File: config.mk
export PLATFORM = asap7
export DESIGN_NAME = instr_cache_refill
export DESIGN_NICKNAME = d
export VERILOG_FILES = /design/src/rtl/icache_pkg.sv /design/src/rtl/instr_cache_refill.sv
export SDC_FILE = /design/constraint.sdc
export NUM_CORES = 1
export LEC_CHECK = 0
export ABC_AREA = 1
export BUFFER_PORTS_ARGS = -buffer_cell BUFx2_ASAP7_75t_R
export CAP_MARGIN = 20
export CORE_ASPECT_RATIO = 0.8
export CORE_MARGIN = 0.75
export CORE_UTILIZATION = 50
export CORNER = WC
export CTS_CLUSTER_SIZE = 25
export DETAILED_ROUTE_END_ITERATION = 10
export GPL_ROUTABILITY_DRIVEN = 0
export PLACE_DENSITY = 0.91
export SLEW_MARGIN = 20
export SYNTH_ARGS = -nofsm -noshare
export SYNTH_HDL_FRONTEND = slang
export SYNTH_SLANG_ARGS = --single-unit
File: constraint.sdc
# times in ps, capacitances in fF
create_clock -name clk_i -period 1001 [get_ports clk_i]
set_input_delay 0 -clock clk_i [delete_from_list [all_inputs] [get_ports clk_i]]
set_output_delay 0 -clock clk_i [all_outputs]
set_load 3 [all_outputs]
File: src/rtl/icache_pkg.sv
// Shared definitions for the instruction-cache refill engine: field widths,
// address slice positions and the refill FSM state encoding.
package icache_pkg;

    localparam int TAG_W      = 21;
    localparam int INDEX_W    = 4;
    localparam int OFFSET_W   = 5;
    localparam int WORD_W     = 32;
    localparam int LINE_WORDS = 32;
    localparam int CNT_W      = 6;

    localparam int TAG_LSB    = 11;
    localparam int INDEX_LSB  = 7;
    localparam int OFFSET_LSB = 2;

    typedef enum logic [1:0] {
        IDLE  = 2'd0,
        FILL  = 2'd1,
        DRAIN = 2'd2,
        DONE  = 2'd3
    } state_t;

endpackage

File: src/rtl/instr_cache_refill.sv
// Instruction-cache miss refill: fetches a 32-word line with up to MAX_OUT reads
// in flight, writes it to line storage, then installs the tag. Optional critical-word-first
// ordering and forwarding is enabled by defining ICACHE_CRITICAL_WORD_FIRST_EN.
module instr_cache_refill
    import icache_pkg::*;
#(
    parameter int MAX_OUT = 4
) (
    input  logic                clk_i,
    input  logic                rst_ni,
    input  logic                miss_i,
    input  logic [31:0]         miss_addr_i,
    output logic                busy_o,
    output logic                done_o,
    output logic                mem_req_o,
    output logic [31:0]         mem_addr_o,
    input  logic                mem_ready_i,
    input  logic                mem_rvalid_i,
    input  logic [WORD_W-1:0]   mem_rdata_i,
    output logic                wr_en_o,
    output logic [INDEX_W-1:0]  wr_index_o,
    output logic [OFFSET_W-1:0] wr_offset_o,
    output logic [WORD_W-1:0]   wr_data_o,
    output logic                tag_wr_o,
    output logic [TAG_W-1:0]    tag_o,
    output logic                fwd_valid_o,
    output logic [WORD_W-1:0]   fwd_data_o,
    output state_t              state_o
);

    localparam logic [CNT_W-1:0] CNT_LAST  = CNT_W'(LINE_WORDS - 1);
    localparam logic [CNT_W-1:0] CNT_FULL  = CNT_W'(LINE_WORDS);
    localparam logic [CNT_W-1:0] MAX_OUT_C = CNT_W'(MAX_OUT);

    // Handshakes: a request transfers on a cycle with mem_req_o && mem_ready_i, and
    // mem_req_o/mem_addr_o hold until then; mem_rvalid_i carries one in-order word per cycle.
    state_t                state_q, state_d;
    logic [TAG_W-1:0]      tag_q;
    logic [INDEX_W-1:0]    index_q;
    logic [OFFSET_W-1:0]   start_q, start_sel, req_off;
    logic [CNT_W-1:0]      req_cnt_q, rsp_cnt_q;
    logic                  accept_miss, req_fire, rsp_fire;
    logic                  wr_en_q;
    logic [INDEX_W-1:0]    wr_index_q;
    logic [OFFSET_W-1:0]   wr_offset_q;
    logic [WORD_W-1:0]     wr_data_q;
    logic                  unused_addr_bits;

`ifdef ICACHE_CRITICAL_WORD_FIRST_EN
    assign start_sel = miss_addr_i[OFFSET_LSB +: OFFSET_W];
`else
    assign start_sel = '0;
`endif
    assign unused_addr_bits = ^miss_addr_i[INDEX_LSB-1:0];

    always_comb begin
        state_d     = state_q;
        accept_miss = 1'b0;
        mem_req_o   = 1'b0;
        if (state_q == FILL) begin
            // Outstanding limiter: issued minus returned must stay below MAX_OUT.
            mem_req_o = (req_cnt_q < CNT_FULL) && ((req_cnt_q - rsp_cnt_q) < MAX_OUT_C);
        end
        req_fire = mem_req_o && mem_ready_i;
        rsp_fire = mem_rvalid_i && ((state_q == FILL) || (state_q == DRAIN)) &&
                   (rsp_cnt_q < CNT_FULL);
        case (state_q)
            IDLE: begin
                if (miss_i) begin
                    accept_miss = 1'b1;
                    state_d     = FILL;
                end
            end
            FILL: begin
                if (rsp_fire && (rsp_cnt_q == CNT_LAST)) begin
                    state_d = DONE;
                end else if (req_fire && (req_cnt_q == CNT_LAST)) begin
                    state_d = DRAIN;
                end
            end
            DRAIN: begin
                if (rsp_fire && (rsp_cnt_q == CNT_LAST)) begin
                    state_d = DONE;
                end
            end
            DONE:    state_d = IDLE;
            default: state_d = IDLE;
        endcase
    end

    always_ff @(posedge clk_i or negedge rst_ni) begin
        if (!rst_ni) begin
            state_q     <= IDLE;
            tag_q       <= '0;
            index_q     <= '0;
            start_q     <= '0;
            req_cnt_q   <= '0;
            rsp_cnt_q   <= '0;
            wr_en_q     <= 1'b0;
            wr_index_q  <= '0;
            wr_offset_q <= '0;
            wr_data_q   <= '0;
        end else begin
            state_q <= state_d;
            if (accept_miss) begin
                tag_q     <= miss_addr_i[TAG_LSB +: TAG_W];
                index_q   <= miss_addr_i[INDEX_LSB +: INDEX_W];
                start_q   <= start_sel;
                req_cnt_q <= '0;
                rsp_cnt_q <= '0;
            end else begin
                if (req_fire) req_cnt_q <= req_cnt_q + CNT_W'(1);
                if (rsp_fire) rsp_cnt_q <= rsp_cnt_q + CNT_W'(1);
            end
            wr_en_q <= rsp_fire;
            if (rsp_fire) begin
                wr_index_q  <= index_q;
                wr_offset_q <= start_q + rsp_cnt_q[OFFSET_W-1:0];
                wr_data_q   <= mem_rdata_i;
            end
        end
    end

`ifdef ICACHE_CRITICAL_WORD_FIRST_EN
    logic              fwd_valid_q;
    logic [WORD_W-1:0] fwd_data_q;

    // The first returned word is the one the stalled fetch is waiting for.
    always_ff @(posedge clk_i or negedge rst_ni) begin
        if (!rst_ni) begin
            fwd_valid_q <= 1'b0;
            fwd_data_q  <= '0;
        end else begin
            fwd_valid_q <= rsp_fire && (rsp_cnt_q == '0);
            if (rsp_fire && (rsp_cnt_q == '0)) fwd_data_q <= mem_rdata_i;
        end
    end
    assign fwd_valid_o = fwd_valid_q;
    assign fwd_data_o  = fwd_data_q;
`else
    assign fwd_valid_o = 1'b0;
    assign fwd_data_o  = '0;
`endif

    assign req_off     = start_q + req_cnt_q[OFFSET_W-1:0];
    assign mem_addr_o  = {tag_q, index_q, req_off, 2'b00};
    assign busy_o      = (state_q != IDLE);
    assign done_o      = (state_q == DONE);
    assign tag_wr_o    = (state_q == DONE);
    assign tag_o       = tag_q;
    assign wr_en_o     = wr_en_q;
    assign wr_index_o  = wr_index_q;
    assign wr_offset_o = wr_offset_q;
    assign wr_data_o   = wr_data_q;
    assign state_o     = state_q;

endmodule

==> results of run 1 <==
==> per-layer routing <==
layer  up-vias  GRT usage [%]  part of all wire [%]
M1        2072              -                     -
M2        2892           22.2                    30
M3         417           26.8                    54
M4         109           5.51                    12
M5           0           2.77                   3.9
M6           0              0                     0
M7           -              0                     0
==> critical path: stages (launching register included) <==
cell         delay (ps)
DFFASRHQNx1         144
XNOR2x1              60
INVx2                24
AND3x4              104
BUFx3               128
NOR2x1               45
AO21x1               42
BUFx2                31
==> worst paths after layout <==
path,start,cells after the start,end
worst max-delay path,state_o[0],7,wr_data_o[15]
worst min-delay path,rst_ni,6,wr_data_o[29]
worst max register to register,state_o[0],7,wr_data_o[15]
worst min register to register,wr_offset_o[1],2,wr_offset_o[1]
max in group asynchronous,rst_ni,9,state_o[1]
min in group clk_i,miss_addr_i[9],5,index_q[2]
==> state kept, by name, indices dropped and copies added (netlist names) <==
signal,flops
wr_data_o,32
tag_o,21
req_cnt_q,6
rsp_cnt_q,6
wr_offset_o,5
index_q,4
wr_index_o,4
state_o,2
wr_en_o,1
==> kinds of logic after synthesis <==
family | Yosys count | share of synthesized area [%]
buffers and inverters | 178 | 16.8
and+or+nand+nor | 128 | 20.2
xor gates and xnor gates | 2 | 0.519
other | 2 | 0.135
DFF | 81 | 47.5
AOI/OAI and AO/OA | 100 | 14.8
==> area by class of cell <==
class                           count  area, sq um  share of cell area, %
Clock buffer                       10         1.09                   1.18
Clock inverter                      6        0.510                  0.551
Inverter                           99         4.67                   5.04
Multi-Input combinational cell    230         22.9                   24.8
Sequential cell                    81         30.7                   33.1
Tap cell                           74         2.16                   2.33
Tie cell                          116         5.07                   5.48
Timing Repair Buffer              344         25.5                   27.5
==> through the flow <==
| step | cell area [sq um] | instances | hold WS (ps) | setup slack [ps] | total power, mW |
|---|---|---|---|---|---|
| 2_1_floorplan | 69.6 | 605 | -28.2 | 579 | 0.334 |
| 3_3_place_gp | 77.4 | 763 | 36.2 | 422 | 0.376 |
| 3_5_place_dp | 77.4 | 763 | 36.4 | 410 | 0.381 |
| 4_1_cts | 90.6 | 938 | -68.9 | 378 | 0.462 |
| 5_1_grt | 92.6 | 960 | 1.85 | 397 | 0.488 |
| 6_report | 92.6 | 960 | 6.66 | 411 | 0.472 |
==> cell usage in the layout, fill, tap and decap left out, types with 5 or more instances in the layout <==
master	netlist	final
INVx1	88	88
INVx2	5	5
TIEHIx1	1	81
NOR2x1	79	79
AOI21x1	8	8
BUFx2	70	340
INVx3	2	5
AO21x1	70	70
NOR2x2	9	9
NAND2x1	14	14
TIELOx1	1	35
NAND2x2	8	8
DFFASRHQNx1	81	81
OAI21x1	18	18
BUFx4	0	9
AND2x2	5	5
==> report_power, final <==
part           total (mW)  switching (mW)  internal (mW)
sequential          0.147          0.0286          0.119
clock              0.0451          0.0274         0.0177
combinational       0.279           0.151          0.127
==> Yosys cell counts, drive strengths merged <==
master,number
AND3,4
NAND2,22
NAND3,4
XOR2,1
AOI21,8
NOR2,88
AND5,1
INV,99
AO21,70
XNOR2,1
BUF,79
AND2,6
OR3,2
OA211,1
NOR3,1
DFFASRHQN,81
OA21,3
OAI21,18
TIELO,1
TIEHI,1
==> key figures, run 1 <==
STA
  • Setup TNS: 0 ps
  • # setup viols final: 0
  • Slew @ Worst Pin: 224 ps
  • Fmax: roughly 1700 MHz
  • Final Hold Viols: 0
  • RSZ-0062 raised after global routing: no
  • Max-slew headroom: 30.1%
  • Final period util: 58.9%
  • Min Tclk post-route: 590 ps
  • Fin. max-slew vios: 0
  • Setup Skew: 6.13 ps

Detailed routing
  • WL per Instance: 1.69 um
  • Vias per cell: 5.72
  • Post-route ant nets: 0
  • M2 Routed Length: 489 um
  • Drt first pass iters: 4
  • DRC: 0
  • M3 WL: 870 um
  • Drt initial violations: 114
  • Via count: 5490
  • M4 WL: 196 um
  • Routed WL: 1620 um

Floorplan
  • Chip height: around 12 um
  • Die area: about 170 sq um
  • Row cnt: 37
  • Core area: 127 sq um
  • Die Width: 14.2 um
  • Initial Util: about half
  • I/O pin cnt: 203

Critical path
  • Crit. End Element: register
  • Crit path required time: 1093 ps
  • Worst-path maximum fanout: 45
  • Critical path data arrival time: 681 ps
  • Crit path launch type: register
  • Critical path class: register to register
  • R2R setup slack: 411 ps

Layout
  • Share of cells above drive strength 1: a little under half
  • Fin nets: 950
  • Antenna cell count: 0
  • Syn-to-layout area delta: 43.4%
  • Fillers: between 500 and 600
  • Fin util: 73.1%

Outcome
  • Status: complete, no violations

Clock network
  • Clock root buffer: BUFx4
  • Clock latency on the worst-skew pair: 96 ps
  • Clk buf depth: 2
  • Clock Sinks: 81
  • CTS H-tree lvls: 3
  • CTS clk-pin slew, worst paths: 40 ps
  • Cts hold-fix bufs: 159
  • TritonCTS clock tree: done
  • Post-CTS setup buffers: 0
  • TritonCTS buffer count: 9
  • Post-CTS sizing: 0

Placed design
  • I/O Buffers: 160
  • Placed wire-length estimate: 1020 um

Logic synthesis
  • Area leader, netlist: DFFASRHQNx1
  • Seq/Total Area, Yosys: 47.5%
  • Distinct cells, synth: 33
  • Post-synth top area share: between 40% and 50%
  • Ys Warns: 1
  • Post-synthesis register bit count: 81
  • Synth Cell Area: between 60 and 70 sq um
  • Mean Syn Cell Area: 0.132 sq um
  • Dominant cells by area after synthesis: DFFASRHQNx1 (48%), NOR2x1 (11%), AO21x1 (9.5%)
  • Synth Instances: 491

Pwr
  • Power density cells: 5090 nW/um^2
  • Leak pwr: 925 nW
  • Maximum vdd ir drop: 0.00183 V

Global route
  • Largest net degree at the start of global routing: 50
  • First-pass GRT wire length: 2480 um
  • Remaining Overflow, GRT: 0
  • Vias in the first global route: 5369
  • All-layer global routing usage: 11.8%

Hold path
  • Worst hold path class: input pin to asynchronous set/reset pin

Flow run
  • # Max-Cap Violations: 0
(Power assumes the default switching activity.)
==> inputs of run 2 (changes only) <==
--- a/config.mk
+++ b/config.mk
@@ -5,17 +5,17 @@
 export SDC_FILE = /design/constraint.sdc
 export NUM_CORES = 1
 export LEC_CHECK = 0
-export ABC_AREA = 1
+export ABC_AREA = 0
 export BUFFER_PORTS_ARGS = -buffer_cell BUFx2_ASAP7_75t_R
 export CAP_MARGIN = 20
 export CORE_ASPECT_RATIO = 0.8
 export CORE_MARGIN = 0.75
-export CORE_UTILIZATION = 50
+export CORE_UTILIZATION = 45
 export CORNER = WC
 export CTS_CLUSTER_SIZE = 25
 export DETAILED_ROUTE_END_ITERATION = 10
 export GPL_ROUTABILITY_DRIVEN = 0
-export PLACE_DENSITY = 0.91
+export PLACE_DENSITY = 0.88
 export SLEW_MARGIN = 20
 export SYNTH_ARGS = -nofsm -noshare
 export SYNTH_HDL_FRONTEND = slang
==> constraint.sdc (replaced) <==
# times in ps, capacitances in fF
create_clock -name clk_i -period 500 [get_ports clk_i]
set_input_delay 0 -clock clk_i [delete_from_list [all_inputs] [get_ports clk_i]]
set_output_delay 0 -clock clk_i [all_outputs]
set_load 3 [all_outputs]
==> run 2 against run 1 <==
Effect of this change:
- combinational power is 64% higher
- critical path depth decreased by 2
- register-to-register slack got worse by 370 ps
- sequential cell count unchanged
- critical path type is now register to primary output
- critical endpoint is now mem_req_o
- largest power group unchanged
==> key figures, run 2 <==
STA
  • # setup viols final: 0
  • Fmax: 2150 MHz
  • Fin. max-slew vios: 0
  • Min Tclk post-route: 465 ps
  • Max-slew headroom: 32.2%
  • Slew @ Worst Pin: around 220 ps
  • Final period util: 93.0%
  • Setup Skew: roughly 6.4 ps
  • Setup TNS: 0 ps
  • RSZ-0062 raised after global routing: no
  • Final Hold Viols: 0
  • Worst hold slack: roughly 2.0 ps

Global route
  • Vias in the first global route: 4935
  • Largest net degree at the start of global routing: 54
  • All-layer global routing usage: 10.9%
  • First-pass GRT wire length: 2350 um
  • Remaining Overflow, GRT: 0

Pwr
  • Clk pwr share: 10.7%
  • P_sw: 337 uW
  • Combinational Power Share: a little under three fifths
  • P_int: 485 uW
  • Reg power frac: 33.7%
  • Leak pwr: 874 nW
  • Maximum vdd ir drop: around 0.0030 V
  • Power density cells: 9700 nW/um^2
  • Switch share: 41.0%

Outcome
  • Status: complete, no violations

Critical path
  • Worst-path maximum fanout: 5
  • Critical path class: register to primary output
  • R2R cell count: 7
  • Crit path required time: 500 ps
  • Crit. End Element: primary output
  • Crit path launch type: register
  • Critical path data arrival time: 465 ps

Flow run
  • # Max-Cap Violations: 0

Placed design
  • Placed wire-length estimate: roughly 950 um
  • I/O Buffers: 160
  • Placed Cells incl. Taps: roughly 730
  • Placement Cell Area: ~74 sq um

Detailed routing
  • Via count: 4998
  • Vias per cell: 5.73
  • Post-route ant nets: 0
  • Drt first pass iters: 4
  • Routed WL: roughly 1500 um
  • DRC: 0
  • WL per Instance: ~1.7 um
  • Drt initial violations: 95

Layout
  • Antenna cell count: 0
  • Most frequent cells in the layout: BUFx2 (291), DFFASRHQNx1 (81), TIEHIx1 (81), INVx1 (79), AO21x1 (66)
  • Commonest non-fill, non-tap cell in the layout: BUFx2
  • Fillers: 577
  • Syn-to-layout area delta: 40.7%
  • Non-Filler Instances: 873
  • Fin util: 64.0%
  • Share of cells above drive strength 1: 51.7%
  • Final Cell Area: 84.8 sq um
  • Fin nets: 861
  • Largest register FFs: 32

Clock network
  • TritonCTS buffer count: 9
  • Clock Sinks: 81
  • Clock latency on the worst-skew pair: 94 ps
  • CTS clk-pin slew, worst paths: 39 ps
  • Clock root buffer: BUFx4
  • Clk buf depth: 2
  • CTS H-tree lvls: 3
  • TritonCTS clock tree: done

Floorplan
  • Row cnt: 38
  • Chip height: 11.9 um
  • Initial Util: 45.5%
  • Core area: 132 sq um
  • I/O pin cnt: around 200
  • Die Width: 14.4 um
  • Die area: 171 sq um

Logic synthesis
  • Share of flip-flops with an asynchronous set or reset: 100%
  • Synth Cell Area: 60.3 sq um
  • Seq/Total Area, Yosys: 50.9%
  • Area leader, netlist: DFFASRHQNx1
  • Ys Warns: 1
  • Distinct cells, synth: 37
  • Synth Instances: 452
  • Count leader, synth: DFFASRHQNx1
  • Post-synth top area share: 50.9%
  • Mean Syn Cell Area: 0.133 sq um
  • Post-synthesis register bit count: 81
  • Top cells by count, synth: DFFASRHQNx1 (81), INVx1 (80), BUFx2 (78)
  • Post-synth top flop: DFFASRHQNx1
  • Dominant cells by area after synthesis: DFFASRHQNx1 (51%), AO21x1 (9.6%), BUFx2 (9.4%)

Hold path
  • Worst hold path class: input pin to asynchronous set/reset pin
==> run 2: cell types whose count changed in the layout (fill, tap and decap cells not counted), sizes merged, moves of 3 or more <==
cell	previous run	this run
AND2	6	61
AND3	4	9
AO21	70	67
AOI21	8	4
BUF	354	307
INV	105	90
NAND2	22	10
NOR2	88	2
OA21	3	11
OA211	1	4
OAI21	18	0
OR2	0	8
OR3	2	12
==> run 2: cell families after synthesis <==
family / synth area share, %
compound gates: 14.8
xor+xnor: 0.822
buf+inv: 16.7
flops: 50.9
other cells: 0.145
simple gates: 16.6
==> run 2: power groups by stage <==
stage	sequential, mW	combinational [mW]	clock, mW
after detailed placement	0.281	0.433	0
after global placement	0.280	0.428	0
final	0.277	0.457	0.0883
after floorplan	0.279	0.335	0
after global routing	0.281	0.478	0.0951
after CTS	0.277	0.452	0.0898
==> run 2: worst paths after layout <==
check	from	end	slack, ps
min	rst_ni	wr_offset_o[1]	2
max reg2reg	req_cnt_q[3]	req_cnt_q[3]	40
max	req_cnt_q[3]	mem_req_o	35
min in group clk_i	mem_rdata_i[5]	wr_data_o[5]	7
max in group asynchronous	rst_ni	wr_data_o[4]	441
min reg2reg	wr_data_o[30]	wr_data_o[30]	103
==> run 2: area by class of cell <==
class / instances / area [sq um] / share of cell area [%]
multi-input combinational: 203 / 19.4 / 22.9
timing repair buffer: 297 / 22.0 / 25.9
tap: 76 / 2.22 / 2.61
sequential: 81 / 30.7 / 36.2
clock buffer: 10 / 1.09 / 1.29
inverter: 84 / 3.81 / 4.49
clock inverter: 6 / 0.510 / 0.602
tie: 116 / 5.07 / 5.98
==> run 2: critical path, stage by stage (launching register included) <==
cell	delay (ps)
DFFASRHQNx1	130
INVx6	27
AO221x1	57
OA211x2	51
OA211x2	60
BUFx2	43
==> run 2: per-stage QoR <==
step	total power, mW	setup slack (ps)
after floorplan	0.614	38.2
after global routing	0.854	17.2
after global placement	0.708	41.0
after CTS	0.818	31.3
final	0.823	34.9
after detailed placement	0.715	35.2
==> run 2: routing by layer <==
| metal | routed length [um] | vias to the layer above | GRT usage (%) | share of wire [%] |
|---|---|---|---|---|
| M6 | 0 | 0 | 0 | 0 |
| M5 | 80 | 0 | 3.15 | 5.4 |
| M7 | 0 | - | 0 | 0 |
| M2 | 463 | 2567 | 21.5 | 31 |
| M3 | 741 | 427 | 23.9 | 50 |
| M1 | - | 1888 | - | - |
| M4 | 198 | 116 | 4.79 | 13 |
==> run 2: timing repair <==
action	4_1_cts	5_1_grt
endpoints found under the setup margin	1	0
hold endpoints to repair	121	0
hold buffers	124	0
setup buffers	2	0
==> inputs of run 3 (changes only) <==
--- a/config.mk
+++ b/config.mk
@@ -8,7 +8,7 @@
 export ABC_AREA = 0
 export BUFFER_PORTS_ARGS = -buffer_cell BUFx2_ASAP7_75t_R
 export CAP_MARGIN = 20
-export CORE_ASPECT_RATIO = 0.8
+export CORE_ASPECT_RATIO = 1.1
 export CORE_MARGIN = 0.75
 export CORE_UTILIZATION = 45
 export CORNER = WC
==> run 3 against run 2 <==
Effect of this change:
- clock-buffer cell count up 2
- via count up 1.9%
- wire length up 1.5%
- first-iteration DRC count down 6.3%
- cell count up 1.6%
- sequential share of layout area down 0.19 points
- global-route usage down 0.30 points
- hold slack better by 4.0 ps
- register-to-register slack worse by 4 ps
- sequential power about the same
- worst setup slack better by 1.7 ps
- power up 0.26%
==> key figures, run 3 (same netlist as run 2, synthesis figures left out) <==
Outcome
  • Status: complete, no violations

Layout
  • Commonest non-fill, non-tap cell in the layout: BUFx2
  • Share of cells above drive strength 1: 51.8%
  • Syn-to-layout area delta: 41.4%
  • Most frequent cells in the layout: BUFx2 (294), DFFASRHQNx1 (81), TIEHIx1 (81), INVx1 (79), AO21x1 (66)
  • Non-Filler Instances: between 800 and 900
  • Antenna cell count: 0
  • Largest register FFs: 32
  • Fin nets: 863

Critical path
  • Critical path class: register to register
  • R2R cell count: 5
  • Crit path required time: 562 ps
  • Family with the most delay on the worst path: buffers and inverters
  • CP Launch Point: state_o[0]
  • CP Buf/Inv Count: 2
  • CP Cell Sequence: XNOR2x1 > OR2x2 > INVx2 > BUFx2 > OA21x2
  • Critical path data arrival time: 526 ps
  • Crit path to: wr_index_o[2]
  • Crit. path cell count: 5
  • Crit path launch type: register
  • R2R setup slack: 37 ps
  • Worst-path maximum fanout: 39
  • Crit. End Element: register
  • Critical path's slowest cell: DFFASRHQNx1
  • Reg2reg start: state_o[0]
  • Slowest stage delay, CP: between 100 and 150 ps
  • RR Endpoint: wr_index_o[2]

Pwr
  • Power density cells: 9680 nW/um^2
  • Total power: 825 uW
  • Leak pwr: 876 nW
  • Maximum vdd ir drop: 0.00457 V

Floorplan
  • I/O pin cnt: around 200
  • Chip height: around 14 um
  • Initial Util: 46.1%
  • Core area: around 130 sq um
  • Die Width: 12.5 um
  • Die area: 171 sq um
  • Row cnt: 44

Detailed routing
  • Drt initial violations: 89
  • Vias per cell: 5.74
  • Post-route ant nets: 0
  • Via count: 5093
  • Drt first pass iters: 4
  • Routed WL: ~1500 um
  • DRC: 0
  • WL per Instance: about 1.7 um

Global route
  • Vias in the first global route: 4942
  • Largest net degree at the start of global routing: 51
  • Remaining Overflow, GRT: 0
  • All-layer global routing usage: between 10% and 20%
  • First-pass GRT wire length: 2290 um

STA
  • Max-slew headroom: 37.7%
  • Worst hold slack: 5.97 ps
  • Setup Skew: 6.81 ps
  • # setup viols final: 0
  • Final Hold Viols: 0
  • Slew @ Worst Pin: about 200 ps
  • Worst setup margin: 36.6 ps
  • Setup TNS: 0 ps
  • Min Tclk post-route: roughly 460 ps
  • Fmax: 2160 MHz
  • RSZ-0062 raised after global routing: no
  • Final period util: roughly 93%
  • Fin. max-slew vios: 0

Placed design
  • Dpl ws: approximately 35 ps
  • Placed wire-length estimate: 948 um
  • Placed Cells incl. Taps: about 740
  • I/O Buffers: 160

Clock network
  • CTS H-tree lvls: 3
  • TritonCTS clock tree: done
  • Clock Sinks: 81
  • Clock latency on the worst-skew pair: approximately 93 ps
  • Clk buf depth: 2
  • Clock root buffer: BUFx4
  • TritonCTS buffer count: 9
  • CTS clk-pin slew, worst paths: 40 ps

Flow run
  • # Max-Cap Violations: 0

Hold path
  • Worst hold path class: input pin to asynchronous set/reset pin
-- run 3: cell types whose count changed in the layout (fill, tap and decap cells not counted) --
cell | before | now
BUFx2 | 291 | 294
BUFx3 | 2 | 4
BUFx10 | 0 | 1
BUFx6f | 2 | 1
BUFx8 | 2 | 1
INVx4 | 1 | 0
INVx5 | 2 | 1
-- run 3: area by class of cell --
type                       instances  area, sq um
sequential                        81         30.7
multi-input combinational        203         19.4
tap                               88         2.57
timing repair buffer             299         22.1
clock inverter                     4        0.321
clock buffer                      12         1.27
tie                              116         5.07
inverter                          84         3.81
fill                             611         45.6
-- run 3: worst reg2reg max path, stage by stage (launching register included) --
cell and delay [ps]:
DFFASRHQNx1 118, XNOR2x1 64, OR2x2 54, INVx2 92, BUFx2 71, OA21x2 35
-- run 3: metrics by stage --
step | cell area [sq um] | utilization, %
floorplan | 65.3 | -
global placement | 74.2 | 56.7
detailed placement | 74.2 | 56.7
CTS | 85.2 | 65.1
global route | 85.2 | 65.1
finish | 85.2 | 65.1
-- run 3: metal layers --
layer,routed length (um),part of all wire (%),GRT usage (%)
M7,0,0,0
M6,0,0,0
M5,94,6.2,4.26
M2,448,30,21.7
M4,201,13,3.16
M3,761,51,22.5
-- run 3: timing repair --
item | 4_1_cts | 5_1_grt
hold buffers | 123 | 0
setup buffers | 4 | 0
endpoints found under the hold margin | 119 | 0
setup endpoints to repair | 1 | 0
-- run 3: worst min-delay path by stage --
| stage | startpoint | end | slack, ps | cells after the start |
|---|---|---|---|---|
| floorplan | rst_ni | index_q[0] | -28 | 0 |
| global placement | rst_ni | wr_data_o[24] | 50 | 1 |
| detailed placement | rst_ni | wr_data_o[27] | 50 | 1 |
| CTS | mem_rdata_i[0] | wr_data_o[0] | 6 | 5 |
| global route | mem_rdata_i[8] | wr_data_o[8] | 4 | 5 |
| finish | rst_ni | wr_data_o[24] | 6 | 5 |
-- run 3: report_power, final --
part / internal [mW] / switching [mW]
combinational: 0.202 / 0.256
clock: 0.0379 / 0.0510
sequential: 0.248 / 0.0289
